<file path="config.mk">
export PLATFORM = asap7
export DESIGN_NAME = fetch_stage
export DESIGN_NICKNAME = d
export VERILOG_FILES = /design/src/rtl/fetch_pkg.sv /design/src/rtl/fetch_skid_reg.sv /design/src/rtl/fetch_stage.sv
export SDC_FILE = /design/constraint.sdc
export NUM_CORES = 1
export LEC_CHECK = 0
export ABC_AREA = 1
export BUFFER_PORTS_ARGS = -buffer_cell BUFx2_ASAP7_75t_R
export CORE_UTILIZATION = 64
export CORNER = TC
export DETAILED_ROUTE_END_ITERATION = 6
export PLACE_DENSITY = 0.88
export SETUP_SLACK_MARGIN = 40.0
export SLEW_MARGIN = 10
export SYNTH_ARGS = -nofsm -noshare
export SYNTH_HDL_FRONTEND = slang
export SYNTH_SLANG_ARGS = --single-unit
</file>
<file path="constraint.sdc">
# times in ps, capacitances in fF
create_clock -name clk -period 660 [get_ports clk]
set_clock_uncertainty 5 [all_clocks]
set_input_delay 33 -clock clk [delete_from_list [all_inputs] [get_ports clk]]
set_output_delay 33 -clock clk [all_outputs]
set_load 5 [all_outputs]
</file>
<file path="src/rtl/fetch_pkg.sv">
// fetch_pkg: shared types and constants for the instruction fetch stage.
//   fetch_state_e : fetch FSM states (idle after reset, fetching, holding a
//                   buffered response, discarding a stale response).
//   NOP           : instruction word used to flush IF/ID.
//   OP_MSB/OP_LSB : opcode field bounds of a MIPS instruction.
//   JUMP_IDX_*    : bounds of the 26-bit J-type target index.
package fetch_pkg;

  typedef enum logic [1:0] {
    StIdle    = 2'd0,
    StFetch   = 2'd1,
    StHold    = 2'd2,
    StDiscard = 2'd3
  } fetch_state_e;

  localparam logic [31:0] NOP = 32'h0000_0000;

  localparam int unsigned OP_MSB = 31;
  localparam int unsigned OP_LSB = 26;

  localparam int unsigned JUMP_IDX_MSB = 25;
  localparam int unsigned JUMP_IDX_LSB = 0;

  // Opcode field of an instruction word, as seen by the main decoder.
  function automatic logic [5:0] opcode(input logic [31:0] instr);
    return instr[OP_MSB:OP_LSB];
  endfunction

endpackage

</file>
<file path="src/rtl/fetch_skid_reg.sv">
// fetch_skid_reg: one-entry buffer holding a fetched instruction and its PC+4
// when decode is stalled at the moment the memory response arrives.
//   clk_i, rst_ni       : clock, asynchronous active-low reset
//   load_i              : capture instr_i / pc_plus4_i and mark full
//   clear_i             : empty the buffer (wins over load_i)
//   instr_i, pc_plus4_i : entry to capture
//   instr_o, pc_plus4_o : buffered entry
//   full_o              : buffer holds a valid entry
module fetch_skid_reg #(
  parameter int unsigned Width = 32
) (
  input  logic             clk_i,
  input  logic             rst_ni,
  input  logic             load_i,
  input  logic             clear_i,
  input  logic [Width-1:0] instr_i,
  input  logic [Width-1:0] pc_plus4_i,
  output logic [Width-1:0] instr_o,
  output logic [Width-1:0] pc_plus4_o,
  output logic             full_o
);

  logic [Width-1:0] instr_q, instr_d;
  logic [Width-1:0] pc_plus4_q, pc_plus4_d;
  logic             full_q, full_d;

  always_comb begin
    instr_d    = instr_q;
    pc_plus4_d = pc_plus4_q;
    full_d     = full_q;
    if (clear_i) begin
      instr_d    = '0;
      pc_plus4_d = '0;
      full_d     = 1'b0;
    end else if (load_i) begin
      instr_d    = instr_i;
      pc_plus4_d = pc_plus4_i;
      full_d     = 1'b1;
    end
  end

  always_ff @(posedge clk_i or negedge rst_ni) begin
    if (!rst_ni) begin
      instr_q    <= '0;
      pc_plus4_q <= '0;
      full_q     <= 1'b0;
    end else begin
      instr_q    <= instr_d;
      pc_plus4_q <= pc_plus4_d;
      full_q     <= full_d;
    end
  end

  assign instr_o    = instr_q;
  assign pc_plus4_o = pc_plus4_q;
  assign full_o     = full_q;

endmodule

</file>
<file path="src/rtl/fetch_stage.sv">
// fetch_stage: instruction fetch stage plus IF/ID pipeline register.
// Holds the PC, issues requests to instruction memory over a ready
// handshake, applies branch/jump redirects and presents the fetched
// instruction with its PC+4 to decode.
//   clk, rst_n                : clock, asynchronous active-low reset
//   imemAddr, imemReq         : fetch request (address held while pending)
//   imemRdata, imemReady      : response data and completion strobe
//   stall                     : hazard unit holds IF/ID
//   branchTaken, branchTarget : EX-stage taken branch and its target
//   jumpId                    : decoder jump flag for the IF/ID instruction
//   instrId, pcPlus4Id        : IF/ID instruction and PC+4
//   validId                   : IF/ID holds a live instruction
module fetch_stage
  import fetch_pkg::*;
#(
  parameter int unsigned      WIDTH    = 32,
  parameter logic [WIDTH-1:0] RESET_PC = '0
) (
  input  logic             clk,
  input  logic             rst_n,
  output logic [WIDTH-1:0] imemAddr,
  output logic             imemReq,
  input  logic [WIDTH-1:0] imemRdata,
  input  logic             imemReady,
  input  logic             stall,
  input  logic             branchTaken,
  input  logic [WIDTH-1:0] branchTarget,
  input  logic             jumpId,
  output logic [WIDTH-1:0] instrId,
  output logic [WIDTH-1:0] pcPlus4Id,
  output logic             validId
);

  fetch_state_e     state_q, state_d;
  logic [WIDTH-1:0] pc_q, pc_d;
  logic [WIDTH-1:0] redirect_pc_q, redirect_pc_d;
  logic             req_q, req_d;
  logic [WIDTH-1:0] instr_q, instr_d;
  logic [WIDTH-1:0] pc4_id_q, pc4_id_d;
  logic             valid_q, valid_d;

  logic [WIDTH-1:0] pc_plus4;
  logic [WIDTH-1:0] jump_tgt;
  logic             jump_take;
  logic             redirect;
  logic [WIDTH-1:0] redirect_tgt;

  logic             skid_load, skid_clear, skid_full;
  logic [WIDTH-1:0] skid_instr, skid_pc4;

  assign pc_plus4 = pc_q + WIDTH'(4);
  assign jump_tgt = {pc4_id_q[WIDTH-1:28], instr_q[JUMP_IDX_MSB:JUMP_IDX_LSB], 2'b00};

  // A stalled jump is not acted on; decode re-presents it once the stall
  // clears, so the redirect happens exactly once.
  assign jump_take = jumpId & valid_q & ~stall;

  // The branch is older than the instruction in ID, so it wins.
  assign redirect     = branchTaken | jump_take;
  assign redirect_tgt = branchTaken ? branchTarget : jump_tgt;

  fetch_skid_reg #(
    .Width(WIDTH)
  ) u_skid (
    .clk_i      (clk),
    .rst_ni     (rst_n),
    .load_i     (skid_load),
    .clear_i    (skid_clear),
    .instr_i    (imemRdata),
    .pc_plus4_i (pc_plus4),
    .instr_o    (skid_instr),
    .pc_plus4_o (skid_pc4),
    .full_o     (skid_full)
  );

  // Fetch FSM and PC update.
  always_comb begin
    state_d       = state_q;
    pc_d          = pc_q;
    redirect_pc_d = redirect_pc_q;
    skid_load     = 1'b0;
    skid_clear    = 1'b0;
    unique case (state_q)
      StIdle: begin
        state_d = StFetch;
        if (branchTaken) pc_d = branchTarget;
      end
      StFetch: begin
        if (redirect) begin
          if (imemReady) begin
            pc_d = redirect_tgt;
          end else begin
            // Address must not move under a pending request; park the target.
            redirect_pc_d = redirect_tgt;
            state_d       = StDiscard;
          end
        end else if (imemReady) begin
          pc_d = pc_plus4;
          if (stall) begin
            skid_load = 1'b1;
            state_d   = StHold;
          end
        end
      end
      StHold: begin
        if (redirect) begin
          skid_clear = 1'b1;
          pc_d       = redirect_tgt;
          state_d    = StFetch;
        end else if (!stall) begin
          skid_clear = 1'b1;
          state_d    = StFetch;
        end
      end
      StDiscard: begin
        if (redirect) redirect_pc_d = redirect_tgt;
        if (imemReady) begin
          pc_d    = redirect ? redirect_tgt : redirect_pc_q;
          state_d = StFetch;
        end
      end
      default: state_d = StIdle;
    endcase
    req_d = (state_d == StFetch) || (state_d == StDiscard);
  end

  // IF/ID register: flush beats stall, stall beats load.
  always_comb begin
    instr_d  = instr_q;
    pc4_id_d = pc4_id_q;
    valid_d  = valid_q;
    if (redirect) begin
      instr_d = WIDTH'(NOP);
      valid_d = 1'b0;
    end else if (!stall) begin
      if (state_q == StFetch && imemReady) begin
        instr_d  = imemRdata;
        pc4_id_d = pc_plus4;
        valid_d  = 1'b1;
      end else if (state_q == StHold && skid_full) begin
        instr_d  = skid_instr;
        pc4_id_d = skid_pc4;
        valid_d  = 1'b1;
      end else begin
        instr_d = WIDTH'(NOP);
        valid_d = 1'b0;
      end
    end
  end

  always_ff @(posedge clk or negedge rst_n) begin
    if (!rst_n) begin
      state_q       <= StIdle;
      pc_q          <= RESET_PC;
      redirect_pc_q <= RESET_PC;
      req_q         <= 1'b0;
      instr_q       <= '0;
      pc4_id_q      <= '0;
      valid_q       <= 1'b0;
    end else begin
      state_q       <= state_d;
      pc_q          <= pc_d;
      redirect_pc_q <= redirect_pc_d;
      req_q         <= req_d;
      instr_q       <= instr_d;
      pc4_id_q      <= pc4_id_d;
      valid_q       <= valid_d;
    end
  end

  assign imemAddr  = pc_q;
  assign imemReq   = req_q;
  assign instrId   = instr_q;
  assign pcPlus4Id = pc4_id_q;
  assign validId   = valid_q;

endmodule
</file>
==> results.tsv, run 1 <==
stage	metric	value	unit
setup_path	Critical Path Fanout Max	36	
synthesis	area share of fa/ha/maj cells after synthesis	0	
power_and_ir_drop	Max IR drop VDD	3.45	mV
floorplan	Initial Util	0.650	
timing	Worst-Margin Slew	256	ps
cells_and_area	share of post-route cells with drive strength above 1	0.264	
setup_path	CP Cell Sequence	NOR2x1, BUFx3, INVx2, AO21x1, AO32x1, BUFx2	
setup_path	slowest CP cell	AO21x1	
power_and_ir_drop	leak pwr	136	nW
floorplan	num rows	61	
cells_and_area	fill cell count	1273	
cells_and_area	multi-input combinational cell area	86.0	µm²
detailed_routing	drt pass-1 iters	4	
timing	Max transition margin	0.200	
setup_path	crit-path leading delay family	compound AO/OA/AOI/OAI gates	
synthesis	top cell type's share of synthesized area	0.419	
synthesis	Synth Instances	1313	
synthesis	post-synth top area cell	DFFASRHQNx1	
setup_path	critical path's largest stage delay	96	ps
synthesis	YS warnings	1	
synthesis	simple-gate share of the synthesized area	0.191	
clock_network	CTS tree	built	
grt	total gr overflow	0	
setup_path	Crit. End Element	flop	
timing	Peak Freq	2.14	GHz
setup_path	Setup crit start kind	flop	
setup_path	CP required	737	ps
detailed_routing	Iter 0 DRT Violations	367	
setup_path	crit path DAT	545	ps
timing	setup TNS	0	ps
synthesis	Synth area leaders	DFFASRHQNx1 (42%), NAND2x1 (6.4%), AO21x1 (6.0%)	
floorplan	core region area	273	µm²
setup_path	crit path kind	reg2reg	
clock_network	Root Buffer Master	BUFx4	
status	status	finished, final reports clean	
detailed_routing	drt total wl	4440	µm
detailed_routing	final antenna-violating net count	0	
timing	fin crit share	0.709	
synthesis	Avg Cell Area, Syn	0.135	µm²
grt	vias in the first global route	12845	
grt	pin count of the biggest net entering global routing	103	
power_and_ir_drop	power per cell area	6140	nW/µm²
cells_and_area	Synth-to-Final Area Change	18.1	%
clock_network	cts repair resizes	0	
synthesis	Cell Area, Synth	177	µm²
synthesis	XOR/XNOR share of the synthesized area	0.0136	
synthesis	Seq/Total Area, Yosys	0.419	
timing	final worst slack	192	ps
setup_path	RR Startpoint	state_q[0]	
timing	endpoints failing setup	0	
synthesis	Primary FF master, synth	DFFASRHQNx1	
detailed_routing	post-DR wirelength/cell	2.38	µm
cells_and_area	Sequential Area	74.3	µm²
clock_network	worst skew pair latency	89	ps
timing	RSZ-0062 raised after global routing	no	
synthesis	Yosys reg bits	196	
run	max cap viols	0	
floorplan	I/O pin cnt	168	
cells_and_area	Final #Nets	1797	
detailed_routing	post-DR vias/cell	7.65	
placement	global placer's final weighted congestion	0.608	
floorplan	Die X	18.6	µm
detailed_routing	Via Count	14246	
cells_and_area	diodes inserted	0	
timing	Final Max Slew Viols	0	
grt	total track usage	0.155	
clock_network	CTS H-tree lvls	4	
hold_path	Hold Crit Class	in2reg	
setup_path	WP buf/inv	3	
timing	min Tclk post-route	468	ps
timing	Fin. Hold Viols	0	
setup_path	crit path from	state_q[0]	
synthesis	Post-synth ARST share	1.00	
synthesis	cell with the most instances after synthesis	INVx1	
clock_network	clock tree sinks	196	
clock_network	Reg clk slew, reported paths	19	ps
placement	IO Port Bufs	167	
placement	pre-CTS worst setup slack	203	ps
clock_network	hold buffer count at cts	108	
clock_network	Inserted Clock Buffers	17	
synthesis	Post-synth top cells	INVx1 (200), DFFASRHQNx1 (196), NAND2x1 (129)	
synthesis	main combinational cell family by area after synthesis	compound AO/OA/AOI/OAI gates	
placement	DP HPWL	3080	µm
grt	first-pass GRT wire length	6830	µm
synthesis	Synth cell types	39	
floorplan	overall die height	18.6	µm
detailed_routing	# DRC	0	
clock_network	clock buffer depth	2	
synthesis	compound-cell area share of the yosys netlist	0.280	
floorplan	die area	348	µm²
clock_network	Post-CTS Setup Bufs	0	
hold_path	Hold Startpoint	branchTarget[26]	
## through the flow
step	hold WS [ps]	instances	util	instance area (µm²)	power, mW
4_1_cts	0.212	1859	0.764	209	1.28
5_1_grt	0.0236	1862	0.767	209	1.32
3_3_place_gp	50.1	1719	0.715	195	0.988
6_report	2.35	1862	0.767	209	1.29
2_1_floorplan	6.84	1508	-	186	0.891
3_5_place_dp	51.8	1719	0.715	195	0.996
## sequential cells by signal, indices dropped and copies added (netlist names)
| signal | flops |
|---|---|
| validId | 1 |
| state_q | 2 |
| u_skid.pc_plus4_o | 32 |
| pcPlus4Id | 32 |
| imemAddr | 32 |
| redirect_pc_q | 32 |
| u_skid.instr_o | 32 |
| u_skid.full_o | 1 |
| instrId | 32 |
## path summary, 6_finish.rpt
path	to	slack, ps	cells past startpoint
worst max-delay path	redirect_pc_q[0]	192	6
worst min-delay path	imemAddr[26]	2	6
worst max register to register	redirect_pc_q[0]	192	6
worst min register to register	u_skid.pc_plus4_o[17]	53	1
max in group asynchronous	instrId[14]	511	6
min in group asynchronous	redirect_pc_q[16]	9	5
## area by class of cell
type / instances / share of cell area
well taps: 122 / 0.0170
tie cells: 196 / 0.0409
repair buffers: 289 / 0.104
clock inverters: 11 / 0.00731
clock buffers: 21 / 0.0196
inverters: 211 / 0.0455
multi-input cells: 816 / 0.411
flip-flops and latches: 196 / 0.355
## power breakdown
part / internal, mW / switching (mW) / leakage, nW
clock network: 0.137 / 0.140 / 7.42
logic: 0.201 / 0.323 / 96.3
registers: 0.413 / 0.0713 / 32.0
total: 0.751 / 0.535 / 136
## worst reg2reg max path: cells and delay by family (launching register included)
kind | cells | stage delay (ps)
compound gates | 2 | 166
buf+inv | 3 | 174
flops | 1 | 90
simple gates | 1 | 29
## cell usage in the layout (no fill, tap or decap), drive strengths merged, types with 25 or more instances in the layout
master | synthesis | layout
AOI21 | 52 | 52
DFFASRHQN | 196 | 196
INV | 211 | 220
OA21 | 53 | 53
NOR2 | 120 | 120
AO21 | 124 | 124
AO32 | 75 | 75
OAI22 | 32 | 32
BUF | 89 | 310
AND3 | 40 | 40
OAI21 | 71 | 71
TIEHI | 1 | 196
AND2 | 25 | 25
NAND2 | 140 | 140
## layer usage
layer | wire, µm | GRT usage | vias to the layer above
M3 | 2360 | 0.339 | 1401
M1 | - | - | 5021
M4 | 663 | 0.0396 | 135
M6 | 0 | 0 | 0
M5 | 120 | 0.0312 | 2
M2 | 1300 | 0.348 | 7687
M7 | 0 | 0 | -
## cell families after synthesis
group | Yosys count
compound gates | 445
simple gates | 356
buf+inv | 300
flops | 196
xor+xnor | 15
other cells | 1
Power figures use the tool's default switching activity.
==> run 2, diff against run 1 <==
--- a/config.mk
+++ b/config.mk
@@ -7,10 +7,10 @@
 export LEC_CHECK = 0
 export ABC_AREA = 1
 export BUFFER_PORTS_ARGS = -buffer_cell BUFx2_ASAP7_75t_R
-export CORE_UTILIZATION = 64
+export CORE_UTILIZATION = 59
 export CORNER = TC
 export DETAILED_ROUTE_END_ITERATION = 6
-export PLACE_DENSITY = 0.88
+export PLACE_DENSITY = 0.82
 export SETUP_SLACK_MARGIN = 40.0
 export SLEW_MARGIN = 10
 export SYNTH_ARGS = -nofsm -noshare
==> constraint.sdc (replaced) <==
# times in ps, capacitances in fF
create_clock -name clk -period 455 [get_ports clk]
set_clock_uncertainty 5 [all_clocks]
set_input_delay 22.75 -clock clk [delete_from_list [all_inputs] [get_ports clk]]
set_output_delay 22.75 -clock clk [all_outputs]
set_load 5 [all_outputs]
==> run 2 against run 1 <==
Against the previous run: worst hold slack gained 0.40 ps; power up 45%; design area increased by 2.2%; final cell count increased by 3.6%; fmax grew 17%; non-clock buffer count rose by 63; critical endpoint is now pcPlus4Id[29]; largest power group unchanged.
==> results.tsv, run 2 (synthesis results as in run 1) <==
stage	metric	value	unit
power_and_ir_drop	Max IR drop VDD	3.19	mV
setup_path	worst reg2reg path depth	9	
floorplan	overall die height	19.3	µm
grt	total track usage	0.147	
timing	Peak Freq	2.49	GHz
grt	vias in the first global route	13055	
setup_path	WP buf/inv	3	
grt	total gr overflow	0	
floorplan	num rows	63	
detailed_routing	Via Count	14425	
clock_network	CTS H-tree lvls	4	
power_and_ir_drop	net switching power	0.778	mW
clock_network	Reg clk slew, reported paths	18	ps
placement	global placer's final weighted congestion	0.604	
setup_path	slowest CP cell	DFFASRHQNx1	
setup_path	CP Cell Sequence	INVx2, NOR2x2, NAND2x1, AO21x1, NOR2x2, INVx2, BUFx6f, AO21x1, OAI21x1	
hold_path	Hold Path End	state_q[0]	
power_and_ir_drop	Comb power frac	0.415	
timing	min Tclk post-route	401	ps
cells_and_area	most frequent cells in the layout	BUFx2 (329), INVx1 (199), DFFASRHQNx1 (196), TIEHIx1 (196), NAND2x1 (129)	
floorplan	core region area	294	µm²
setup_path	critical path's largest stage delay	85	ps
timing	Fin. Hold Viols	0	
detailed_routing	drt pass-1 iters	4	
clock_network	Post-CTS Setup Bufs	0	
power_and_ir_drop	leak pwr	141	nW
power_and_ir_drop	Seq pwr share	0.377	
clock_network	Inserted Clock Buffers	17	
detailed_routing	post-DR wirelength/cell	2.33	µm
power_and_ir_drop	cell-internal power	1.09	mW
floorplan	Die X	19.3	µm
timing	RSZ-0062 raised after global routing	no	
clock_network	clock tree sinks	196	
cells_and_area	Synth-to-Final Area Change	20.7	%
timing	Final Max Slew Viols	0	
timing	setup TNS	0	ps
timing	final worst slack	53.9	ps
cells_and_area	Final #Nets	1860	
power_and_ir_drop	switch share	0.417	
clock_network	Root Buffer Master	BUFx4	
setup_path	Critical Path Fanout Max	27	
detailed_routing	post-DR vias/cell	7.48	
setup_path	Crit Reg-Reg Endpoint	pcPlus4Id[29]	
timing	Worst-Margin Slew	230	ps
setup_path	crit path kind	reg2reg	
clock_network	worst skew pair latency	89	ps
detailed_routing	drt total wl	4500	µm
setup_path	reg-to-reg slack, setup	54	ps
setup_path	Crit. End Element	flop	
setup_path	Setup crit start kind	flop	
hold_path	Hold Crit Class	in2reg	
timing	fin crit share	0.882	
setup_path	crit-path leading delay family	buffers and inverters	
run	max cap viols	0	
setup_path	crit path DAT	464	ps
detailed_routing	final antenna-violating net count	0	
timing	endpoints failing setup	0	
floorplan	die area	374	µm²
clock_network	clock buffer depth	2	
clock_network	CTS tree	built	
hold_path	Hold Startpoint	stall	
placement	pre-CTS worst setup slack	61.0	ps
detailed_routing	# DRC	0	
floorplan	Initial Util	0.603	
floorplan	I/O pin cnt	168	
placement	DP HPWL	3150	µm
detailed_routing	Iter 0 DRT Violations	517	
setup_path	RR Startpoint	state_q[1]	
placement	IO Port Bufs	167	
cells_and_area	most common cell after layout, fill and taps aside	BUFx2	
power_and_ir_drop	Clock power frac	0.209	
cells_and_area	share of post-route cells with drive strength above 1	0.290	
power_and_ir_drop	power per cell area	8710	nW/µm²
cells_and_area	diodes inserted	0	
hold_path	Worst Hold Depth	5	
timing	Max transition margin	0.281	
setup_path	CP required	518	ps
grt	pin count of the biggest net entering global routing	91	
grt	first-pass GRT wire length	6880	µm
status	status	finished, final reports clean	
timing	worst hold slack	2.75	ps
run 2: worst max-delay path by stage:
| stage | start | cells after the start | endpoint | slack, ps |
|---|---|---|---|---|
| final | state_q[1] | 9 | pcPlus4Id[29] | 54 |
| after CTS | state_q[1] | 9 | pcPlus4Id[18] | 62 |
| after global placement | state_q[1] | 7 | pcPlus4Id[17] | 67 |
| after floorplan | state_q[1] | 9 | u_skid.pc_plus4_o[23] | 149 |
| after global routing | state_q[1] | 9 | pcPlus4Id[29] | 41 |
| after detailed placement | state_q[1] | 9 | pcPlus4Id[31] | 61 |
run 2: repair_timing:
| item | CTS | global route |
|---|---|---|
| endpoints found under the hold margin | 198 | 5 |
| setup endpoints to repair | 0 | 2 |
| hold buffers | 161 | 2 |
run 2: metal layers:
metal	GRT usage	vias to the layer above	wire (µm)
M1	-	5148	-
M2	0.322	7801	1330
M3	0.320	1359	2360
M4	0.0451	117	692
M5	0.0286	0	109
M6	0	0	0
M7	0	-	0
run 2: final cells by class:
| class | instances | area, µm² |
|---|---|---|
| multi-input combinational | 816 | 86.0 |
| fill | 1451 | 79.9 |
| sequential | 196 | 74.3 |
| timing repair buffer | 352 | 26.5 |
| inverter | 211 | 9.54 |
| tie | 196 | 8.57 |
| clock buffer | 20 | 3.82 |
| tap | 126 | 3.67 |
| clock inverter | 12 | 1.59 |
run 2: power groups by stage:
stage,sequential [mW],clock [mW],combinational [mW]
after CTS,0.701,0.388,0.766
after floorplan,0.693,0,0.600
after global placement,0.709,0,0.727
after detailed placement,0.711,0,0.735
after global routing,0.708,0.403,0.802
final,0.702,0.389,0.773
run 2: per-stage QoR:
step | util | std cells | instance area [µm²] | power (mW)
after floorplan | - | 1508 | 186 | 1.29
after global placement | 0.669 | 1734 | 197 | 1.44
after detailed placement | 0.669 | 1734 | 197 | 1.45
after CTS | 0.727 | 1927 | 214 | 1.86
after global routing | 0.728 | 1929 | 214 | 1.91
final | 0.728 | 1929 | 214 | 1.86
run 2: worst register-to-register path, delay by kind of cell, from the launching register on:
| kind | cells | stage delay (ps) |
|---|---|---|
| buffers and inverters | 3 | 126 |
| AO/OA/AOI/OAI | 3 | 93 |
| flip-flops | 1 | 85 |
| AND/OR/NAND/NOR | 3 | 74 |
==> run 3, diff against run 2 <==
--- a/config.mk
+++ b/config.mk
@@ -5,12 +5,11 @@
 export SDC_FILE = /design/constraint.sdc
 export NUM_CORES = 1
 export LEC_CHECK = 0
-export ABC_AREA = 1
 export BUFFER_PORTS_ARGS = -buffer_cell BUFx2_ASAP7_75t_R
 export CORE_UTILIZATION = 59
 export CORNER = TC
 export DETAILED_ROUTE_END_ITERATION = 6
-export PLACE_DENSITY = 0.82
+export PLACE_DENSITY = 0.83
 export SETUP_SLACK_MARGIN = 40.0
 export SLEW_MARGIN = 10
 export SYNTH_ARGS = -nofsm -noshare
==> run 3 against run 2 <==
Against the previous run: global-route usage down 0.57 points; clock power grew 6.7%; worst hold slack got worse by 1.0 ps; flip-flop and latch count did not move; register-to-register slack worse by 5 ps; first-iteration DRC count is 22% lower; worst setup slack lost 4.9 ps.
==> results.tsv, run 3 <==
stage	metric	value	unit
clock_network	clock buffer depth	2	
cells_and_area	Synth-to-Final Area Change	24.6	%
cells_and_area	Layout Cells excl Fill	1741	
cells_and_area	diodes inserted	0	
synthesis	Synth cell types	35	
clock_network	Root Buffer Master	BUFx4	
detailed_routing	post-DR vias/cell	7.86	
floorplan	Initial Util	0.603	
setup_path	CP required	520	ps
clock_network	Reg clk slew, reported paths	22	ps
grt	total track usage	0.141	
synthesis	Post-synth top cells	DFFASRHQNx1 (196), INVx1 (164), AO21x1 (101)	
status	status	finished, final reports clean	
timing	fin crit share	0.892	
setup_path	crit path kind	reg2reg	
timing	setup TNS	0	ps
grt	first-pass GRT wire length	6220	µm
detailed_routing	M4 WL	741	µm
power_and_ir_drop	Max IR drop VDD	5.60	mV
setup_path	worst reg2reg path depth	7	
hold_path	Worst Hold Depth	5	
timing	endpoints failing setup	0	
grt	pin count of the biggest net entering global routing	92	
setup_path	Critical Path Fanout Max	39	
timing	Fin. Hold Viols	0	
clock_network	worst skew pair latency	90	ps
power_and_ir_drop	leak pwr	135	nW
timing	Peak Freq	2.46	GHz
placement	Placed Cells incl. Taps	1535	
floorplan	num rows	60	
synthesis	top cell type's share of synthesized area	0.463	
synthesis	Primary FF master, synth	DFFASRHQNx1	
cells_and_area	most frequent cells in the layout	BUFx2 (339), DFFASRHQNx1 (196), TIEHIx1 (196), INVx1 (163), AO21x1 (101)	
timing	Worst-Margin Slew	214	ps
hold_path	Hold Crit Class	in2reg	
grt	vias in the first global route	11658	
synthesis	Cell Area, Synth	160	µm²
synthesis	post-synth top area cell	DFFASRHQNx1	
detailed_routing	drt total wl	4130	µm
synthesis	Synth Instances	1115	
run	max cap viols	0	
synthesis	Avg Cell Area, Syn	0.144	µm²
clock_network	CTS tree	built	
floorplan	Die X	18.5	µm
timing	worst hold slack	1.71	ps
floorplan	I/O pin cnt	168	
cells_and_area	Final #Nets	1678	
detailed_routing	post-DR wirelength/cell	2.37	µm
power_and_ir_drop	power per cell area	8470	nW/µm²
clock_network	Inserted Clock Buffers	17	
detailed_routing	final antenna-violating net count	0	
detailed_routing	WL M2	1200	µm
placement	DP HPWL	2770	µm
floorplan	core region area	266	µm²
detailed_routing	DR top layer	M6	
clock_network	clock tree sinks	196	
floorplan	overall die height	18.5	µm
grt	total gr overflow	0	
synthesis	YS warnings	1	
synthesis	Yosys reg bits	196	
clock_network	CTS H-tree lvls	4	
timing	RSZ-0062 raised after global routing	no	
detailed_routing	# DRC	0	
synthesis	cell with the most instances after synthesis	DFFASRHQNx1	
timing	Final Max Slew Viols	0	
placement	global placer's final weighted congestion	0.607	
detailed_routing	drt pass-1 iters	7	
synthesis	Post-synth ARST share	1.00	
timing	min Tclk post-route	406	ps
synthesis	Seq/Total Area, Yosys	0.463	
setup_path	Setup crit start kind	flop	
detailed_routing	Iter 0 DRT Violations	404	
floorplan	die area	342	µm²
synthesis	Synth area leaders	DFFASRHQNx1 (46%), AO32x1 (6.2%), AO21x1 (5.5%)	
cells_and_area	share of post-route cells with drive strength above 1	0.382	
detailed_routing	Via Count	13691	
cells_and_area	most common cell after layout, fill and taps aside	BUFx2	
detailed_routing	M3 WL	2050	µm
placement	IO Port Bufs	167	
setup_path	crit path DAT	471	ps
timing	Max transition margin	0.330	
setup_path	Crit. End Element	flop	
==> run 3: changes by cell type in the layout (fill, tap and decap cells not counted), sizes merged, moves of 16 or more <==
cell   before  now
OR3         3   23
AO221       1   22
OA211       2   36
OR4         1   18
NOR2      120   20
BUF       372  388
INV       221  173
OR2         2   31
AOI21      52   26
XNOR2       0   20
NAND2     140   50
OAI21      71    9
AO21      124  101
AND2       25   69
==> run 3: repair_timing <==
action | in CTS | in global routing
endpoints found under the hold margin | 205 | 19
setup buffers | 0 | 0
hold buffers | 156 | 18
==> run 3: stage by stage <==
| stage | power (mW) | util | setup WS [ps] | cell area (µm²) |
|---|---|---|---|---|
| after floorplan | 1.10 | - | 73.1 | 169 |
| after global placement | 1.23 | 0.679 | 83.1 | 181 |
| after detailed placement | 1.24 | 0.679 | 78.9 | 181 |
| after CTS | 1.68 | 0.746 | 64.3 | 198 |
| after global routing | 1.73 | 0.751 | 42.7 | 200 |
| final | 1.69 | 0.751 | 49.0 | 200 |
==> run 3: final timing paths <==
check	start	to	slack [ps]
max	state_q[0]	u_skid.instr_o[8]	49
min	imemRdata[15]	instrId[15]	2
max reg2reg	state_q[0]	u_skid.instr_o[8]	49
min reg2reg	u_skid.pc_plus4_o[14]	u_skid.pc_plus4_o[14]	50
max in group asynchronous	rst_n	imemAddr[20]	340
min in group asynchronous	rst_n	pcPlus4Id[16]	13
==> run 3: metal layers <==
metal / track usage / vias to the layer above
M5: 0.0357 / 10
M6: 0 / 0
M1: - / 4726
M7: 0 / -
M2: 0.341 / 7279
M4: 0.0417 / 142
M3: 0.279 / 1534
==> run 3: final cells by class <==
cell class	count	area [µm²]
Inverter	164	7.19
Clock buffer	18	3.54
Fill cell	1235	66.2
Timing Repair Buffer	370	27.9
Tap cell	120	3.50
Multi-Input combinational cell	663	71.9
Sequential cell	196	74.3
Clock inverter	14	2.83
Tie cell	196	8.57
==> run 3: cells by family after synthesis <==
group / count (synthesis) / share of synthesized area
XOR/XNOR: 20 / 0.0200
flip-flops: 196 / 0.463
AO/OA/AOI/OAI: 403 / 0.294
other: 1 / 0.000273
buffers and inverters: 255 / 0.0877
AND/OR/NAND/NOR: 240 / 0.134
==> run 3: critical path, cell delays in order (launching register included) <==
cell and delay [ps]:
DFFASRHQNx1 88, INVx1 43, AND3x1 33, BUFx3 38, NAND2x1 23, OA21x2 69, AO32x1 50, BUFx2 21
==> run 3: where the power goes <==
part           total [mW]  switching [mW]  internal [mW]
registers           0.655          0.0829          0.572
clock network       0.415           0.228          0.187
logic               0.623           0.355          0.268
